Note: the PDK is modified. The flow below ran on ASAP7 with modified .lib files, in which the cells' delays, pin capacitances and power were randomly rescaled. The results are therefore not those of the original ASAP7. The other PDK files (.lef, .gds, wire RC) are unchanged.

<file path="config.mk">
export PLATFORM = asap7
export DESIGN_NAME = bsg_cache_nb_dma_arbiter
export DESIGN_NICKNAME = d
export VERILOG_FILES = /design/src/rtl/bsg_cache_nb_dma_arbiter.sv
export SDC_FILE = /design/constraint.sdc
export NUM_CORES = 1
export LEC_CHECK = 0
export BC_NLDM_LIB_FILES = /design/modified/asap7sc7p5t_AO_RVT_FF_nldm_211120.lib /design/modified/asap7sc7p5t_INVBUF_RVT_FF_nldm_220122.lib /design/modified/asap7sc7p5t_OA_RVT_FF_nldm_211120.lib /design/modified/asap7sc7p5t_SIMPLE_RVT_FF_nldm_211120.lib /design/modified/asap7sc7p5t_SEQ_RVT_FF_nldm_220123.lib
export BUFFER_PORTS_ARGS = -buffer_cell BUFx2_ASAP7_75t_R
export CAP_MARGIN = 30
export CORE_AREA = 2.5 2.5 9 9.2
export CORNER = BC
export DETAILED_ROUTE_END_ITERATION = 6
export DIE_AREA = 0 0 11.5 11.7
export GPL_ROUTABILITY_DRIVEN = 0
export PLACE_DENSITY = 0.9
export SYNTH_ARGS = -nofsm -noshare
export SYNTH_HDL_FRONTEND = slang
export SYNTH_SLANG_ARGS = --single-unit
</file>
<file path="constraint.sdc">
# times in ps, capacitances in fF
create_clock -name clk_i -period 285 [get_ports clk_i]
set_input_delay 71.25 -clock clk_i [delete_from_list [all_inputs] [get_ports clk_i]]
set_output_delay 71.25 -clock clk_i [all_outputs]
set_load 3 [all_outputs]
</file>
<file path="src/rtl/bsg_cache_nb_dma_arbiter.sv">
// Round-robin arbiter that lends the single cache DMA port to one requester for a
// whole multi-command transaction, routing the engine's done pulse back to the owner.
package bsg_cache_nb_dma_pkg;
   typedef enum logic [2:0] {
      e_dma_nop              = 3'd0,
      e_dma_send_fill_addr   = 3'd1,
      e_dma_send_refill_addr = 3'd2,
      e_dma_send_evict_addr  = 3'd3,
      e_dma_get_fill_data    = 3'd4,
      e_dma_send_evict_data  = 3'd5
   } bsg_cache_nb_dma_cmd_e;
endpackage

module bsg_cache_nb_dma_arbiter
   import bsg_cache_nb_dma_pkg::*;
#(
   parameter int num_req_p     = 2,
   parameter int addr_width_p  = 32,
   parameter int lg_num_req_lp = (num_req_p == 1) ? 1 : $clog2(num_req_p)
) (
   input  logic                     clk_i,
   input  logic                     reset_n_i,
   input  logic [num_req_p-1:0]     req_v_i,
   input  bsg_cache_nb_dma_cmd_e    req_dma_cmd_i  [num_req_p],
   input  logic [addr_width_p-1:0]  req_dma_addr_i [num_req_p],
   input  logic [num_req_p-1:0]     req_last_i,
   output logic [num_req_p-1:0]     grant_o,
   output logic [num_req_p-1:0]     req_dma_done_o,
   output bsg_cache_nb_dma_cmd_e    dma_cmd_o,
   output logic [addr_width_p-1:0]  dma_addr_o,
   input  logic                     dma_done_i,
   output logic [lg_num_req_lp-1:0] owner_id_o,
   output logic                     busy_o
);

   typedef enum logic [1:0] {S_IDLE, S_BUSY, S_HOLD} state_e;

   state_e                   r_state, w_state_next;
   logic [lg_num_req_lp-1:0] r_owner, w_owner_next;
   logic [lg_num_req_lp-1:0] r_rr_ptr, w_rr_ptr_next;

   logic [lg_num_req_lp-1:0] w_cand_idx [num_req_p];
   logic [num_req_p-1:0]     w_cand_hit;
   logic [lg_num_req_lp-1:0] w_winner;
   logic [lg_num_req_lp-1:0] w_release_ptr;
   logic                     w_owner_v;
   logic                     w_owner_last;
   bsg_cache_nb_dma_cmd_e    w_owner_cmd;
   logic [addr_width_p-1:0]  w_owner_addr;

   // Candidate gi is the requester gi places above rr_ptr, wrapping modulo num_req_p.
   genvar gi;
   generate
      for (gi = 0; gi < num_req_p; gi++) begin : g_cand
         assign w_cand_idx[gi] = lg_num_req_lp'((int'(r_rr_ptr) + gi) % num_req_p);
         assign w_cand_hit[gi] = req_v_i[w_cand_idx[gi]];
      end
   endgenerate

   always_comb begin
      w_winner = '0;
      for (int i = num_req_p - 1; i >= 0; i--) begin
         if (w_cand_hit[i]) w_winner = w_cand_idx[i];
      end
   end

   assign w_release_ptr = lg_num_req_lp'((int'(r_owner) + 1) % num_req_p);
   assign w_owner_v     = req_v_i[r_owner];
   assign w_owner_last  = req_last_i[r_owner];
   assign w_owner_cmd   = req_dma_cmd_i[r_owner];
   assign w_owner_addr  = req_dma_addr_i[r_owner];

   always_ff @(posedge clk_i or negedge reset_n_i) begin
      if (!reset_n_i) begin
         r_state  <= S_IDLE;
         r_owner  <= '0;
         r_rr_ptr <= '0;
      end else begin
         r_state  <= w_state_next;
         r_owner  <= w_owner_next;
         r_rr_ptr <= w_rr_ptr_next;
      end
   end

   always_comb begin
      w_state_next   = r_state;
      w_owner_next   = r_owner;
      w_rr_ptr_next  = r_rr_ptr;
      grant_o        = '0;
      req_dma_done_o = '0;
      dma_cmd_o      = e_dma_nop;
      dma_addr_o     = '0;
      owner_id_o     = '0;
      busy_o         = 1'b0;

      // Owned states share grant and forwarding; the engine never sees an address with a nop.
      if (r_state != S_IDLE) begin
         grant_o    = num_req_p'(1) << r_owner;
         owner_id_o = r_owner;
         busy_o     = 1'b1;
         if (w_owner_v) begin
            dma_cmd_o  = w_owner_cmd;
            dma_addr_o = (w_owner_cmd != e_dma_nop) ? w_owner_addr : '0;
         end
      end

      case (r_state)
         S_IDLE: begin
            if (|req_v_i) begin
               w_owner_next = w_winner;
               w_state_next = S_BUSY;
            end
         end
         S_BUSY: begin
            if (dma_done_i) begin
               req_dma_done_o = num_req_p'(1) << r_owner;
               if (w_owner_last) begin
                  w_state_next  = S_IDLE;
                  w_rr_ptr_next = w_release_ptr;
               end else begin
                  w_state_next  = S_HOLD;
               end
            end
         end
         S_HOLD: begin
            if (w_owner_v) w_state_next = S_BUSY;
         end
         default: w_state_next = S_IDLE;
      endcase
   end

endmodule

</file>
<file path="asap7_excerpts/config.mk">
# Excerpt of asap7/config.mk
# The design's config.mk overrides what is set with ?=.
export DONT_USE_CELLS          = *x1p*_ASAP7* *xp*_ASAP7*
export DONT_USE_CELLS          += SDF* ICG*
export IO_PLACER_H             ?= M4
export IO_PLACER_V             ?= M5
export MIN_ROUTING_LAYER       ?= M2
export MIN_CLK_ROUTING_LAYER   ?= M4
export MAX_ROUTING_LAYER       ?= M7
</file>
<file path="asap7_excerpts/tech.lef">
# Excerpt of asap7/lef/asap7_tech_1x_201209.lef
LAYER M1
  TYPE ROUTING ;
  DIRECTION VERTICAL ;
  PITCH 0.036 ;
  WIDTH 0.018 ;
END M1
LAYER M2
  TYPE ROUTING ;
  DIRECTION HORIZONTAL ;
  WIDTH 0.018 ;
  PITCH 0.045 0.036 ;
END M2
LAYER M3
  TYPE ROUTING ;
  DIRECTION VERTICAL ;
  PITCH 0.036 ;
  WIDTH 0.018 ;
END M3
LAYER M4
  TYPE ROUTING ;
  DIRECTION HORIZONTAL ;
  PITCH 0.048 ;
  WIDTH 0.024 ;
END M4
LAYER M5
  TYPE ROUTING ;
  DIRECTION VERTICAL ;
  PITCH 0.048 ;
  WIDTH 0.024 ;
END M5
LAYER M6
  TYPE ROUTING ;
  DIRECTION HORIZONTAL ;
  PITCH 0.064 ;
  WIDTH 0.032 ;
END M6
LAYER M7
  TYPE ROUTING ;
  DIRECTION VERTICAL ;
  PITCH 0.064 ;
  WIDTH 0.032 ;
  TYPE ROUTING ;
  DIRECTION VERTICAL ;
END M7
# Excerpt of asap7/lef/asap7sc7p5t_28_R_1x_220121a.lef
SITE asap7sc7p5t
  CLASS CORE ;
  SIZE 0.054 BY 0.270 ;
END asap7sc7p5t
</file>
<file path="asap7_excerpts/setRC.tcl">
# Excerpt of asap7/setRC.tcl
# Resistance in kohm and capacitance in fF, per um of wire. Final timing uses extracted values instead.
set_layer_rc -layer M2 -resistance 4.62311E-02 -capacitance 1.84542E-01
set_layer_rc -layer M3 -resistance 3.63251E-02 -capacitance 1.53955E-01
set_layer_rc -layer M4 -resistance 2.03083E-02 -capacitance 1.89434E-01
set_layer_rc -layer M5 -resistance 1.93005E-02 -capacitance 1.71593E-01
set_layer_rc -layer M6 -resistance 1.18619E-02 -capacitance 1.76146E-01
set_layer_rc -layer M7 -resistance 1.25311E-02 -capacitance 1.47030E-01
set_wire_rc -signal -resistance 3.23151E-02 -capacitance 1.73323E-01
set_wire_rc -clock -resistance 5.13971E-02 -capacitance 1.44549E-01
</file>
<file path="asap7_excerpts/modified/cells.lib">
/* modified .lib (not the original values) */
/* An excerpt, not the whole library; the values are the modified ones that the flow read. Cells:
   for some kinds of gate, the type with the most total area after synthesis of run 1. It also
   covers part of the worst setup path after layout of run 1. Some of that path's arcs have their
   delay table, with only the index points near the path's slews and loads. The other tables are
   samples, cut to their first index points. Units and nominal conditions, the same in each file,
   are given once. Other cells, attributes and tables are omitted. */
/* /design/modified/asap7sc7p5t_AO_RVT_FF_nldm_211120.lib (modified) */
library (asap7sc7p5t_AO_RVT_FF_nldm_211120) {
  delay_model : table_lookup;
  capacitive_load_unit (1,ff);
  leakage_power_unit : "1pW";
  time_unit : "1ps";
  voltage_unit : "1V";
  input_threshold_pct_fall : 50;
  input_threshold_pct_rise : 50;
  nom_voltage : 0.77;
  output_threshold_pct_fall : 50;
  output_threshold_pct_rise : 50;
  slew_lower_threshold_pct_fall : 10;
  slew_lower_threshold_pct_rise : 10;
  slew_upper_threshold_pct_fall : 90;
  slew_upper_threshold_pct_rise : 90;
  lu_table_template (delay_template_7x7_x1) {
    variable_1 : input_net_transition;
    variable_2 : total_output_net_capacitance;
  }
  power_lut_template (power_template_7x7_x1) {
    variable_1 : input_transition_time;
    variable_2 : total_output_net_capacitance;
  }
  cell (AO21x1_ASAP7_75t_R) {
    area : 0.08748;
    leakage_power () {
      value : 54.9501;
    }
    pin (Y) {
      direction : output;
      function : "(A1 * A2) + (B)";
      internal_power () {
        related_pin : "B";
        when : "(!A1 * !A2)";
        rise_power (power_template_7x7_x1) {
          index_1 ("5, 10, 20");
          index_2 ("0.72, 1.44, 2.88");
          values ( \
            "0.140756, 0.147378, 0.153121", \
            "0.133998, 0.139447, 0.14539", \
            "0.13004, 0.13498, 0.141257" \
          );
        }
      }
    }
    pin (A1) {
      direction : input;
      capacitance : 0.638608;
    }
    pin (A2) {
      direction : input;
      capacitance : 0.653198;
    }
    pin (B) {
      direction : input;
      capacitance : 0.653497;
    }
  }
  cell (AO21x2_ASAP7_75t_R) {
    area : 0.10206;
    pin (Y) {
      direction : output;
      function : "(A1 * A2) + (B)";
      timing () {
        related_pin : "A1";
        timing_sense : positive_unate;
        timing_type : combinational;
        cell_rise (delay_template_7x7_x1) {
          index_1 ("5, 10, 20, 40");
          index_2 ("1.44, 2.88");
          values ( \
            "21.4225, 25.042", \
            "22.7474, 26.3662", \
            "25.2416, 28.8534", \
            "28.8983, 32.5733" \
          );
        }
      }
    }
    pin (A1) {
      direction : input;
      capacitance : 0.638224;
    }
    pin (A2) {
      direction : input;
      capacitance : 0.654625;
    }
    pin (B) {
      direction : input;
      capacitance : 0.654885;
    }
  }
}
/* /design/modified/asap7sc7p5t_INVBUF_RVT_FF_nldm_220122.lib (modified) */
library (asap7sc7p5t_INVBUF_RVT_FF_nldm_211120) {
  lu_table_template (delay_template_7x7_x1) {
    variable_1 : input_net_transition;
    variable_2 : total_output_net_capacitance;
  }
  cell (BUFx2_ASAP7_75t_R) {
    area : 0.0729;
    leakage_power () {
      value : 41.7497;
    }
    pin (Y) {
      direction : output;
      function : "A";
      timing () {
        related_pin : "A";
        timing_sense : positive_unate;
        timing_type : combinational;
        cell_rise (delay_template_7x7_x1) {
          index_1 ("10, 20, 40");
          index_2 ("2.88, 5.76");
          values ( \
            "15.1805, 18.9148", \
            "17.6542, 21.379", \
            "21.0974, 24.8345" \
          );
        }
      }
    }
    pin (A) {
      direction : input;
      capacitance : 0.738614;
    }
  }
  cell (BUFx6f_ASAP7_75t_R) {
    area : 0.1458;
    pin (Y) {
      direction : output;
      function : "A";
      timing () {
        related_pin : "A";
        timing_sense : positive_unate;
        timing_type : combinational;
        cell_rise (delay_template_7x7_x1) {
          index_1 ("10, 20");
          index_2 ("5.76, 11.52, 23.04");
          values ( \
            "13.1452, 15.7951, 20.7028", \
            "15.4701, 18.1315, 23.0689" \
          );
        }
        cell_fall (delay_template_7x7_x1) {
          index_1 ("20, 40");
          index_2 ("5.76, 11.52, 23.04");
          values ( \
            "16.4571, 18.9235, 23.3364", \
            "20.5569, 23.1377, 27.6458" \
          );
        }
      }
    }
    pin (A) {
      direction : input;
      capacitance : 1.70644;
    }
  }
  cell (INVx1_ASAP7_75t_R) {
    area : 0.04374;
    leakage_power () {
      value : 15.0035;
    }
    pin (Y) {
      direction : output;
      function : "!A";
    }
    pin (A) {
      direction : input;
      capacitance : 0.670042;
    }
  }
  cell (INVx8_ASAP7_75t_R) {
    area : 0.1458;
    pin (Y) {
      direction : output;
      function : "!A";
      timing () {
        related_pin : "A";
        timing_sense : negative_unate;
        timing_type : combinational;
        cell_rise (delay_template_7x7_x1) {
          index_1 ("5, 10, 20");
          index_2 ("5.76, 11.52");
          values ( \
            "7.60389, 10.5233", \
            "9.62793, 12.925", \
            "12.4864, 16.806" \
          );
        }
      }
    }
    pin (A) {
      direction : input;
      capacitance : 5.01896;
    }
  }
}
/* /design/modified/asap7sc7p5t_OA_RVT_FF_nldm_211120.lib (modified) */
library (asap7sc7p5t_OA_RVT_FF_nldm_211120) {
  lu_table_template (delay_template_7x7_x1) {
    variable_1 : input_net_transition;
    variable_2 : total_output_net_capacitance;
  }
  cell (OA211x2_ASAP7_75t_R) {
    area : 0.11664;
    leakage_power () {
      value : 68.1194;
    }
    pin (Y) {
      direction : output;
      function : "(A1 * B * C) + (A2 * B * C)";
      timing () {
        related_pin : "A1";
        timing_sense : positive_unate;
        timing_type : combinational;
        cell_rise (delay_template_7x7_x1) {
          index_1 ("5, 10, 20");
          index_2 ("1.44, 2.88, 5.76");
          values ( \
            "18.9718, 21.7986, 26.4674", \
            "20.3631, 23.0961, 27.7874", \
            "23.0419, 25.8412, 30.5148" \
          );
        }
      }
    }
    pin (A1) {
      direction : input;
      capacitance : 0.573636;
    }
    pin (A2) {
      direction : input;
      capacitance : 0.604644;
    }
    pin (B) {
      direction : input;
      capacitance : 0.463238;
    }
    pin (C) {
      direction : input;
      capacitance : 0.474097;
    }
  }
}
/* /design/modified/asap7sc7p5t_SIMPLE_RVT_FF_nldm_211120.lib (modified) */
library (asap7sc7p5t_SIMPLE_RVT_FF_nldm_250407) {
  lu_table_template (delay_template_7x7) {
    variable_1 : input_net_transition;
    variable_2 : total_output_net_capacitance;
  }
  power_lut_template (power_template_7x7) {
    variable_1 : input_transition_time;
    variable_2 : total_output_net_capacitance;
  }
  cell (AND2x2_ASAP7_75t_R) {
    area : 0.08748;
    cell_leakage_power : 51.1781;
    leakage_power () {
      value : 51.1781;
    }
    pin (Y) {
      direction : output;
      function : "(A * B)";
      internal_power () {
        related_pin : "B";
        rise_power (power_template_7x7) {
          index_1 ("5, 10");
          index_2 ("1.44, 2.88");
          values ( \
            "0.358034, 0.36999", \
            "0.35262, 0.363071" \
          );
        }
      }
    }
    pin (A) {
      direction : input;
      capacitance : 0.644701;
    }
    pin (B) {
      direction : input;
      capacitance : 0.657793;
    }
  }
  cell (AND4x2_ASAP7_75t_R) {
    area : 0.11664;
    pin (Y) {
      direction : output;
      function : "(A * B * C * D)";
      timing () {
        related_pin : "B";
        timing_sense : positive_unate;
        timing_type : combinational;
        cell_rise (delay_template_7x7) {
          index_1 ("10, 20, 40");
          index_2 ("1.44, 2.88, 5.76");
          values ( \
            "39.8235, 44.8299, 52.9755", \
            "42.902, 47.8991, 56.0376", \
            "48.6384, 53.7295, 61.9569" \
          );
        }
      }
    }
    pin (A) {
      direction : input;
      capacitance : 0.748807;
    }
    pin (B) {
      direction : input;
      capacitance : 0.699552;
    }
    pin (C) {
      direction : input;
      capacitance : 0.696958;
    }
    pin (D) {
      direction : input;
      capacitance : 0.717172;
    }
  }
  cell (NAND2x1_ASAP7_75t_R) {
    area : 0.08748;
    cell_leakage_power : 50.3857;
    leakage_power () {
      value : 50.3857;
    }
    pin (Y) {
      direction : output;
      function : "(!A) + (!B)";
      timing () {
        related_pin : "A";
        timing_sense : negative_unate;
        timing_type : combinational;
        cell_rise (delay_template_7x7) {
          index_1 ("5, 10");
          index_2 ("0.72, 1.44");
          values ( \
            "9.07328, 11.4159", \
            "10.991, 13.3476" \
          );
        }
      }
    }
    pin (A) {
      direction : input;
      capacitance : 1.31636;
    }
    pin (B) {
      direction : input;
      capacitance : 1.31827;
    }
  }
  cell (OR3x1_ASAP7_75t_R) {
    area : 0.08748;
    cell_leakage_power : 57.5173;
    leakage_power () {
      value : 57.5173;
    }
    pin (Y) {
      direction : output;
      function : "(A) + (B) + (C)";
      timing () {
        related_pin : "A";
        timing_sense : positive_unate;
        timing_type : combinational;
        cell_rise (delay_template_7x7) {
          index_1 ("5, 10, 20");
          index_2 ("0.72, 1.44, 2.88");
          values ( \
            "14.2793, 17.2545, 22.8311", \
            "16.2908, 19.2698, 24.8571", \
            "19.0384, 22.0603, 27.7241" \
          );
        }
      }
    }
    pin (A) {
      direction : input;
      capacitance : 0.673306;
    }
    pin (B) {
      direction : input;
      capacitance : 0.631583;
    }
    pin (C) {
      direction : input;
      capacitance : 0.665656;
    }
  }
  cell (TIEHIx1_ASAP7_75t_R) {
    area : 0.04374;
    cell_leakage_power : 0.553501;
    leakage_power () {
      value : 0.553501;
    }
    pin (H) {
      direction : output;
      function : "1";
    }
  }
}
/* /design/modified/asap7sc7p5t_SEQ_RVT_FF_nldm_220123.lib (modified) */
library (asap7sc7p5t_SEQ_RVT_FF_nldm_220123) {
  lu_table_template (delay_template_7x7) {
    variable_1 : input_net_transition;
    variable_2 : total_output_net_capacitance;
  }
  power_lut_template (passive_power_template_7x1) {
    variable_1 : input_transition_time;
  }
  cell (DFFASRHQNx1_ASAP7_75t_R) {
    area : 0.37908;
    leakage_power () {
      value : 141.097;
    }
    pin (QN) {
      direction : output;
      function : "IQN";
      timing () {
        related_pin : "CLK";
        timing_sense : non_unate;
        timing_type : rising_edge;
        cell_fall (delay_template_7x7) {
          index_1 ("5, 10, 20");
          index_2 ("1.44, 2.88");
          values ( \
            "47.3156, 54.7052", \
            "49.1141, 56.5046", \
            "52.3855, 59.7859" \
          );
        }
      }
    }
    pin (CLK) {
      direction : input;
      capacitance : 0.513215;
      internal_power () {
        when : "(!D * !RESETN * !SETN * !QN)";
        rise_power (passive_power_template_7x1) {
          index_1 ("5, 10");
          values ( \
            "0.36126, 0.356033" \
          );
        }
      }
    }
    pin (D) {
      direction : input;
      capacitance : 0.635898;
    }
    pin (RESETN) {
      direction : input;
      capacitance : 0.818967;
    }
    pin (SETN) {
      direction : input;
      capacitance : 1.18775;
    }
    ff (IQN,IQNN) {
      clear : "!SETN";
      clocked_on : "CLK";
      next_state : "!D";
      preset : "!RESETN";
    }
  }
}
</file>
# results with the modified .lib
* Use of the excerpt's cells after synthesis of run 1
** Instances and area
- AND2x2 :: number 39, total area 3.412 sq um
- AO21x1 :: number 38, total area 3.324 sq um
- AND4x2 :: number 26, total area 3.033 sq um
- DFFASRHQNx1 :: number 4, total area 1.516 sq um
- BUFx2 :: number 12, total area 0.875 sq um
- BUFx6f :: number 5, total area 0.729 sq um
- INVx1 :: number 6, total area 0.262 sq um
- NAND2x1 :: number 3, total area 0.262 sq um
- OA211x2 :: number 2, total area 0.233 sq um
- OR3x1 :: number 2, total area 0.175 sq um
- AO21x2 :: number 1, total area 0.102 sq um
- TIEHIx1 :: number 1, total area 0.044 sq um
- other types (11) :: number 22, total area 2.304 sq um
- total :: number 161, total area 16.271 sq um

* Worst setup path after layout of run 1, arc by arc
Extracted parasitics: loads include the wires, and delays are computed at the effective capacitance, not at the whole load.
** Start of the path
- Kind :: flip-flop to output port
- Clock arrival at the launching flip-flop :: 23.3 ps
** Arc by arc
- DFFASRHQNx1 :: pins CLK to QN, transitions rise to fall, wire delay to the input 0.0 ps, input transition 6.4 ps, load 2.76 fF, arc delay 54.4 ps
- BUFx6f :: pins A to Y, transitions fall to fall, wire delay to the input 0.2 ps, input transition 31.1 ps, load 12.67 fF, arc delay 20.4 ps
- INVx8 :: pins A to Y, transitions fall to rise, wire delay to the input 3.0 ps, input transition 17.4 ps, load 9.36 fF, arc delay 14.0 ps
- AO21x2 :: pins A1 to Y, transitions rise to rise, wire delay to the input 0.7 ps, input transition 18.3 ps, load 2.68 fF, arc delay 27.9 ps
- BUFx6f :: pins A to Y, transitions rise to rise, wire delay to the input 0.2 ps, input transition 17.6 ps, load 20.27 fF, arc delay 20.0 ps
- AND4x2 :: pins B to Y, transitions rise to rise, wire delay to the input 3.2 ps, input transition 25.4 ps, load 0.81 fF, arc delay 42.3 ps
- BUFx2 :: pins A to Y, transitions rise to rise, wire delay to the input 0.1 ps, input transition 16.8 ps, load 3.43 fF, arc delay 17.4 ps
** At the end point
- Arrival :: 227.4 ps
- Data required time :: 213.7 ps
- Slack :: -13.7 ps

# results with the modified .lib
==> results of run 1 <==
[logic make-up (layout without fill, tap and decap cells)]
family | after synthesis | after routing
other | 1 | 4
flip-flops | 4 | 4
AND/OR/NAND/NOR | 84 | 84
AO/OA/AOI/OAI | 45 | 45
buffers and inverters | 27 | 141
[cells in the final DEF, fill, tap and decap left out]
cell type,netlist,layout
OA21x2,1,1
TIEHIx1,1,4
AO32x1,1,1
BUFx3,3,30
AO21x1,38,38
AND4x2,26,26
AO21x2,1,1
BUFx2,12,99
INVx8,0,1
AOI211x1,1,1
BUFx6f,5,4
NAND2x1,3,3
OR5x1,1,1
AND3x1,5,5
AND2x4,1,1
OR4x1,1,1
AND2x2,39,39
INVx1,6,6
OA211x2,2,2
OAI22x1,1,1
BUFx4f,0,1
OR3x1,2,2
DFFASRHQNx1,4,4
AND4x1,6,6
[layout make-up]
type / count / area [sq um] / share of cell area
Inverter: 7 / 0.4082 / 0.01538
Multi-Input combinational cell: 129 / 12.50 / 0.4709
Clock buffer: 3 / 0.2187 / 0.008242
Timing Repair Buffer: 131 / 10.32 / 0.3890
Tie cell: 4 / 0.1750 / 0.006593
Tap cell: 48 / 1.400 / 0.05275
Sequential cell: 4 / 1.516 / 0.05714
[per-layer routing]
layer	wire [microns]	global-route usage	vias up
M1	-	-	812
M6	0	0	0
M7	0	0	-
M5	120	0.05593	0
M4	157	0.06201	52
M2	222	0.1119	1017
M3	219	0.08615	211
[through the flow]
step	total power, mW	setup WS [ps]	std cells
after floorplan	0.5182	15.18	164
final	0.6725	-13.68	326
after global routing	0.7037	-19.77	326
after CTS	0.6709	-11.82	326
after detailed placement	0.6378	2.353	322
after global placement	0.6330	2.958	322
[critical path: cells and delay by family (launching register included)]
kind	cells	cell delay (ps)
AND/OR/NAND/NOR	1	42
AO/OA/AOI/OAI	1	28
flip-flops	1	54
buffers and inverters	4	72
[path summary, 6_finish.rpt]
path | start | end | slack, ps | cells after the start
worst max register to register | r_owner | r_state[0] | 101 | 5
max in group asynchronous | reset_n_i | r_owner | 235 | 1
worst min register to register | r_owner | r_owner | 64 | 2
min in group clk_i | r_owner | r_owner | 64 | 2
worst max-delay path | r_owner | dma_addr_o[16] | -14 | 6
worst min-delay path | reset_n_i | r_rr_ptr | 38 | 1
[where the power goes]
group | switching [mW] | leakage [nW] | internal, mW
Combinational | 0.353 | 9.47 | 0.254
Clock | 0.00889 | 0.0626 | 0.00984
Sequential | 0.00894 | 0.331 | 0.0377
[registers in the layout (all words and copies together), names as in the netlist]
signal,cells
r_state,2
r_owner,1
r_rr_ptr,1
[timing repair]
item	CTS	global route
setup endpoints to repair	35	35
hold endpoints to repair	0	0
pin swaps	5	6
setup buffers	1	0
resized for setup	14	11
==> results_dict.tcl, run 1 <==
set metrics [dict create \
    core-area_sq_um 41.64 \
    ys_types 23 \
    yosysSeqAreaShare 0.09319 \
    setup_slack_ps -13.68 \
    tightest_slew_ps 81.05 \
    syn_inst 161 \
    cts_hold_buffers 0 \
    synthTopCellsByArea "AND2x2, AO21x1, AND4x2" \
    drc_errors 0 \
    arrival_ps 227 \
    grt_first_pass_wirelength_microns 1060 \
    die-area_sq_um 134.6 \
    fmax_mhz 3348 \
    synth_simple_gate_area_frac 0.5099 \
    clockBufferDepth 2 \
    clk_latency_ps 23 \
    cts.root.buffer_cell "BUFx2" \
    hold_viol 0 \
    synthXorXnorAreaFrac 0 \
    synth_top_area_frac 0.2097 \
    grt_usage 0.06213 \
    pin_count 118 \
    crit_path_top_delay_cell "DFFASRHQNx1" \
    ant_nets 0 \
    netlist_top_cells_count "AND2x2, AO21x1, AND4x2" \
    maxCapViolations 0 \
    fin_util 0.6373 \
    area_growth_pct 63.09 \
    critPathLaunchType "flip-flop" \
    rsz0062_at_grt "true" \
    dr.pass1.iters 2 \
    async_flop_share 1.000 \
    fillers 250 \
    p_leak_nw 9.862 \
    drt_wl_total_microns 718 \
    hpwl_microns 626.8 \
    clk_pin_slew_worst_paths_ps 6 \
    viasPerCell 6.417 \
    syn_area_per_cell_sq_um 0.1011 \
    cpPeakStageDelay_ps 54 \
    critPathKind "reg2out" \
    die_w_microns 11.50 \
    yosysWarnings 1 \
    holdWs_ps 37.92 \
    period_share 1.048 \
    drive_gt1_frac 0.7374 \
    htree_levels 1 \
    min_period_ps 298.7 \
    path_max_fanout 24 \
    tritoncts "done" \
    violations "setup timing" \
    end_kind "output pin" \
    nets 357 \
    outcome "finished with violations" \
    max-vdd-ir-drop_v 0.004626 \
    placement.cell_area_sq_um 25.84 \
    yosys.area.top_type "AND2x2" \
    first_iter_violations 41 \
    path_common_cell "BUFx6f" \
    power_density_nw_per_um2 25340 \
    grt_max_degree 40 \
    cts_buffers 3 \
    maxSlewViolCount 0 \
    vias 2092 \
    row_count 24 \
    finalClockSkew_ps 0.6996 \
    grt_pass1_vias 1993 \
    n_antenna_cell 0 \
    hold_path_class "in2async" \
    crit_chain "BUFx6f > INVx8 > AO21x2 > BUFx6f > AND4x2 > BUFx2" \
    syn_area_sq_um 16.27 \
    synth.most_common_cell "AND2x2" \
    cts.sinks 4 \
    die_height_microns 11.70 \
    maxSlewHeadroom 0.7467 \
    required_ps 214 \
    setup_tns_ps -361.3 \
    final_area_sq_um 26.54 \
    post_drt_wl_per_cell_microns 2.202 \
    synthAdderAreaFrac 0 \
    port-buffer-count 117 \
    start_util 0.3908 \
    synth_compound_area_frac 0.2581 \
    setup_viol 35 \
    grt_overflow_total 0 \
    synth_comb_area_leader "simple AND/OR/NAND/NOR gates" \
    synth-seq-cells 4 \
    synthFlopType "DFFASRHQNx1" \
]
(Power assumes the default switching activity.)
==> run 2: changes to the inputs <==
--- a/config.mk
+++ b/config.mk
@@ -14,6 +14,7 @@
 export DIE_AREA = 0 0 11.5 11.7
 export GPL_ROUTABILITY_DRIVEN = 0
 export PLACE_DENSITY = 0.9
+export REMOVE_ABC_BUFFERS = 1
 export SYNTH_ARGS = -nofsm -noshare
 export SYNTH_HDL_FRONTEND = slang
 export SYNTH_SLANG_ARGS = --single-unit
# results with the modified .lib
==> results_dict.tcl, run 2 (synthesis gave the netlist of run 1 again) <==
set metrics [dict create \
    row_count 24 \
    reg2reg_from "r_owner" \
    min_period_ps 302.7 \
    maxCapViolations 0 \
    core-area_sq_um 41.64 \
    critPathKind "reg2out" \
    cpPeakStageDelay_ps 52 \
    drt_wl_total_microns 759 \
    rsz0062_at_grt "true" \
    die-area_sq_um 134.6 \
    first_iter_violations 71 \
    rr_worst_depth 5 \
    die_w_microns 11.50 \
    dr.pass1.iters 4 \
    maxSlewHeadroom 0.8536 \
    outcome "finished with violations" \
    tightest_slew_ps 46.85 \
    maxSlewViolCount 0 \
    drc_errors 0 \
    setup_viol 35 \
    top_register "r_state" \
    fin_util 0.6411 \
    cts_hold_buffers 0 \
    grt_pass1_vias 2011 \
    nets 359 \
    top_regs "r_state: 2 flops, r_owner: 1 flops, r_rr_ptr: 1 flops" \
    critPathBufInv 3 \
    required_ps 214 \
    fillers 243 \
    vias 2115 \
    cts_buffers 3 \
    area_growth_pct 64.07 \
    port-buffer-count 117 \
    grt_max_degree 26 \
    period_share 1.062 \
    hold_path_class "in2async" \
    n_antenna_cell 0 \
    tritoncts "done" \
    crit_chain "BUFx3 > AND2x4 > AO21x2 > BUFx6f > AND4x2 > BUFx3" \
    rrSetupSlack_ps 92 \
    fmax_mhz 3304 \
    largest_reg_flops 2 \
    clk_latency_ps 24 \
    hold_viol 0 \
    path_max_fanout 21 \
    end_kind "output pin" \
    setup_slack_ps -17.69 \
    finalClockSkew_ps 1.045 \
    hpwl_microns 647.7 \
    drive_gt1_frac 0.7393 \
    max-vdd-ir-drop_v 0.006297 \
    r2r_end "r_state[0]" \
    grt_first_pass_wirelength_microns 1083 \
    critPathLaunchType "flip-flop" \
    cts.sinks 4 \
    arrival_ps 231 \
    holdWs_ps 37.66 \
    violations "setup timing" \
    post_drt_wl_per_cell_microns 2.314 \
    clockBufferDepth 2 \
    p_leak_nw 9.932 \
    grt_overflow_total 0 \
    die_height_microns 11.70 \
    pin_count 118 \
    viasPerCell 6.448 \
    ant_nets 0 \
    power_density_nw_per_um2 25460 \
    clk_pin_slew_worst_paths_ps 7 \
    crit_path_top_delay_cell "DFFASRHQNx1" \
    htree_levels 1 \
    path_common_cell "BUFx3" \
    cts.root.buffer_cell "BUFx2" \
    grt_usage 0.06436 \
    crit_family "simple AND/OR/NAND/NOR gates" \
    final_common_cell "BUFx2" \
    startpoint "r_owner" \
    most-common-layout-cells "BUFx2, AND2x2, AO21x1, BUFx3, AND4x2" \
    start_util 0.3908 \
]
-- run 2: power by group --
part | leakage, nW | internal [mW] | switching, mW
registers | 0.331 | 0.0377 | 0.00656
logic | 9.54 | 0.260 | 0.356
clock network | 0.0626 | 0.00985 | 0.00906
-- run 2: worst max path at each step --
stage                          end  slack, ps  depth (start not counted)
floorplan           dma_addr_o[10]       -169                          3
finish              dma_addr_o[26]        -18                          6
global route        dma_addr_o[26]        -22                          6
CTS                 dma_addr_o[30]        -15                          6
global placement    dma_addr_o[30]          4                          6
detailed placement  dma_addr_o[30]          4                          6
-- run 2: final cells by class --
class / count / area [sq um] / area share
Timing Repair Buffer: 133 / 10.54 / 0.3949
Tie cell: 4 / 0.1750 / 0.006554
Tap cell: 48 / 1.400 / 0.05243
Clock buffer: 3 / 0.2187 / 0.008192
Multi-Input combinational cell: 129 / 12.50 / 0.4681
Sequential cell: 4 / 1.516 / 0.05680
Inverter: 7 / 0.3499 / 0.01311
-- run 2: layer usage --
layer	track usage	wire, microns	share of wire	vias up
M7	0	0	0	-
M6	0	0	0	0
M5	0.07264	143	0.19	0
M4	0.05528	136	0.18	68
M3	0.09748	271	0.36	185
M2	0.1022	208	0.27	1046
M1	-	-	-	816
-- run 2: repair_timing --
item                                    CTS  global route
setup buffers                             1             2
endpoints found under the hold margin     0             0
endpoints found under the setup margin   35            36
resized for setup                        20             6
pin swaps                                 2             8
-- run 2: worst register-to-register path, stage delays in order, from the launching register on --
cell and delay (ps):
DFFASRHQNx1 52, BUFx3 23, AND2x4 29, AO21x2 32
BUFx6f 18, OA211x2 33
-- run 2: through the flow --
stage | std cells | worst slack, ps | total power [mW] | cell area, sq um | TNS (ps)
floorplan | 144 | -168.9 | 0.4758 | 14.54 | -6236
global placement | 322 | 4.105 | 0.6316 | 25.84 | 0
detailed placement | 322 | 3.540 | 0.6397 | 25.84 | 0
CTS | 326 | -15.38 | 0.6748 | 26.43 | -397.5
global route | 328 | -22.06 | 0.7077 | 26.70 | -640.2
finish | 328 | -17.69 | 0.6796 | 26.70 | -447.9
==> run 3: changes to the inputs <==
--- a/config.mk
+++ b/config.mk
@@ -8,12 +8,12 @@
 export BC_NLDM_LIB_FILES = /design/modified/asap7sc7p5t_AO_RVT_FF_nldm_211120.lib /design/modified/asap7sc7p5t_INVBUF_RVT_FF_nldm_220122.lib /design/modified/asap7sc7p5t_OA_RVT_FF_nldm_211120.lib /design/modified/asap7sc7p5t_SIMPLE_RVT_FF_nldm_211120.lib /design/modified/asap7sc7p5t_SEQ_RVT_FF_nldm_220123.lib
 export BUFFER_PORTS_ARGS = -buffer_cell BUFx2_ASAP7_75t_R
 export CAP_MARGIN = 30
-export CORE_AREA = 2.5 2.5 9 9.2
+export CORE_AREA = 2.5 2.5 10 10.2
 export CORNER = BC
 export DETAILED_ROUTE_END_ITERATION = 6
-export DIE_AREA = 0 0 11.5 11.7
+export DIE_AREA = 0 0 12.5 12.7
 export GPL_ROUTABILITY_DRIVEN = 0
-export PLACE_DENSITY = 0.9
+export PLACE_DENSITY = 0.73
 export REMOVE_ABC_BUFFERS = 1
 export SYNTH_ARGS = -nofsm -noshare
 export SYNTH_HDL_FRONTEND = slang
# results with the modified .lib
==> results_dict.tcl, run 3 (synthesis gave the netlist of run 1 again) <==
set metrics [dict create \
    outcome "finished with violations" \
    violations "setup timing" \
    setup_slack_ps -9.334 \
    p_leak_nw 10.01 \
    final_common_cell "BUFx2" \
    pin_count 118 \
    dp_cells 330 \
    grt_pass1_vias 2065 \
    cts.root.buffer_cell "BUFx2" \
    die_w_microns 12.50 \
    p_int_mw 0.3117 \
    critPathKind "reg2out" \
    cts_buffers 3 \
    top_regs "r_state: 2 flops, r_owner: 1 flops, r_rr_ptr: 1 flops" \
    core-area_sq_um 54.33 \
    htree_levels 1 \
    grt_usage 0.05571 \
    required_ps 214 \
    routed-wl-m4_microns 131 \
    holdWs_ps 37.76 \
    grt_first_pass_wirelength_microns 1110 \
    final_cell_count_no_fill 335 \
    n_antenna_cell 0 \
    top_register "r_state" \
    switching_power_mw 0.3718 \
    hold_path_class "in2async" \
    grt_use_m4 0.04366 \
    use_m2 0.09705 \
    pwr-share-clk 0.027 \
    setup_viol 32 \
    ant_nets 0 \
    routedLengthm2_microns 235 \
    maxSlewViolCount 0 \
    final_area_sq_um 26.97 \
    port-buffer-count 117 \
    hpwl_microns 660.3 \
    p_sw_frac 0.5439 \
    vias 2055 \
    nets 360 \
    min_period_ps 294.3 \
    clk_pin_slew_worst_paths_ps 6 \
    hold_viol 0 \
    drc_errors 0 \
    critPathLaunchType "flip-flop" \
    maxSlewHeadroom 0.8384 \
    busiest_layer "M2" \
    die_height_microns 12.70 \
    most-common-layout-cells "BUFx2, BUFx3, AND2x2" \
    placement.cell_area_sq_um 26.13 \
    maxCapViolations 0 \
    row_count 27 \
    fillers 324 \
    viasPerCell 6.134 \
    grt_overflow_total 0 \
    fmax_mhz 3398 \
    power_density_nw_per_um2 25340 \
    drt_wl_total_microns 755 \
    grt_util_m3 0.08521 \
    first_iter_violations 82 \
    area_growth_pct 65.77 \
    max-vdd-ir-drop_v 0.004660 \
    grt_max_degree 25 \
    dr.pass1.iters 3 \
    tightest_slew_ps 51.70 \
    arrival_ps 223 \
    tritoncts "done" \
    post_drt_wl_per_cell_microns 2.254 \
    clk_latency_ps 23 \
    path_max_fanout 22 \
    largest_reg_flops 2 \
    die-area_sq_um 158.8 \
    cts.sinks 4 \
    start_util 0.2995 \
    rsz0062_at_grt "true" \
    clockBufferDepth 2 \
    drive_gt1_frac 0.7402 \
    pwr-share-seq 0.066 \
    wl_m3_microns 266 \
    finalClockSkew_ps 0.8289 \
    p_comb_frac 0.906 \
    end_kind "output pin" \
    period_share 1.033 \
]
[run 3: metrics by stage]
stage | total power [mW] | setup TNS (ps) | setup WS, ps | utilization
after floorplan | 0.4758 | -6236 | -168.9 | -
after global placement | 0.6442 | 0 | 0.7942 | 0.4809
after detailed placement | 0.6471 | -11.28 | -1.638 | 0.4809
after CTS | 0.6850 | -136.7 | -9.180 | 0.4938
after global routing | 0.7179 | -378.0 | -15.29 | 0.4965
final | 0.6835 | -157.4 | -9.334 | 0.4965
[run 3: worst max-delay path, stage by stage (launching register included)]
cell and delay [ps]:
DFFASRHQNx1 50, BUFx3 19, AND2x4 23, AO21x2 24, BUFx6f 19, AND4x2 43, BUFx3 15
[run 3: final timing paths]
path	startpoint	to	slack [ps]	cells after the start
worst max register to register	r_state[0]	r_state[1]	107	4
min in group clk_i	r_rr_ptr	r_owner	62	2
worst min register to register	r_rr_ptr	r_owner	62	2
max in group asynchronous	reset_n_i	r_owner	235	1
worst min-delay path	reset_n_i	r_rr_ptr	38	1
worst max-delay path	r_owner	dma_addr_o[8]	-9	6
[run 3: per-layer routing]
| metal | share of wire | vias up |
|---|---|---|
| M2 | 0.31 | 993 |
| M6 | 0 | 0 |
| M4 | 0.17 | 75 |
| M3 | 0.35 | 167 |
| M7 | 0 | - |
| M5 | 0.16 | 2 |
| M1 | - | 818 |
[run 3: power groups by stage]
stage	registers [mW]	logic, mW	clock network [mW]
finish	0.0454	0.619	0.0187
CTS	0.0453	0.621	0.0191
floorplan	0.0808	0.395	0
detailed placement	0.0521	0.595	0
global placement	0.0518	0.592	0
global route	0.0462	0.652	0.0198
[run 3: final cells by class]
type | instances | area (sq um) | area share
tie | 4 | 0.1750 | 0.006486
timing repair buffer | 134 | 10.64 | 0.3946
sequential | 4 | 1.516 | 0.05622
clock buffer | 3 | 0.2187 | 0.008108
tap | 54 | 1.575 | 0.05838
inverter | 7 | 0.3499 | 0.01297
multi-input combinational | 129 | 12.50 | 0.4632
[run 3: what timing repair did]
action / CTS / global route
hold endpoints to repair: 0 / 0
pin swaps: 8 / 7
resized for setup: 21 / 10
setup endpoints to repair: 35 / 35
hold buffers: 0 / 0
cloned: 0 / 0
setup buffers: 2 / 0
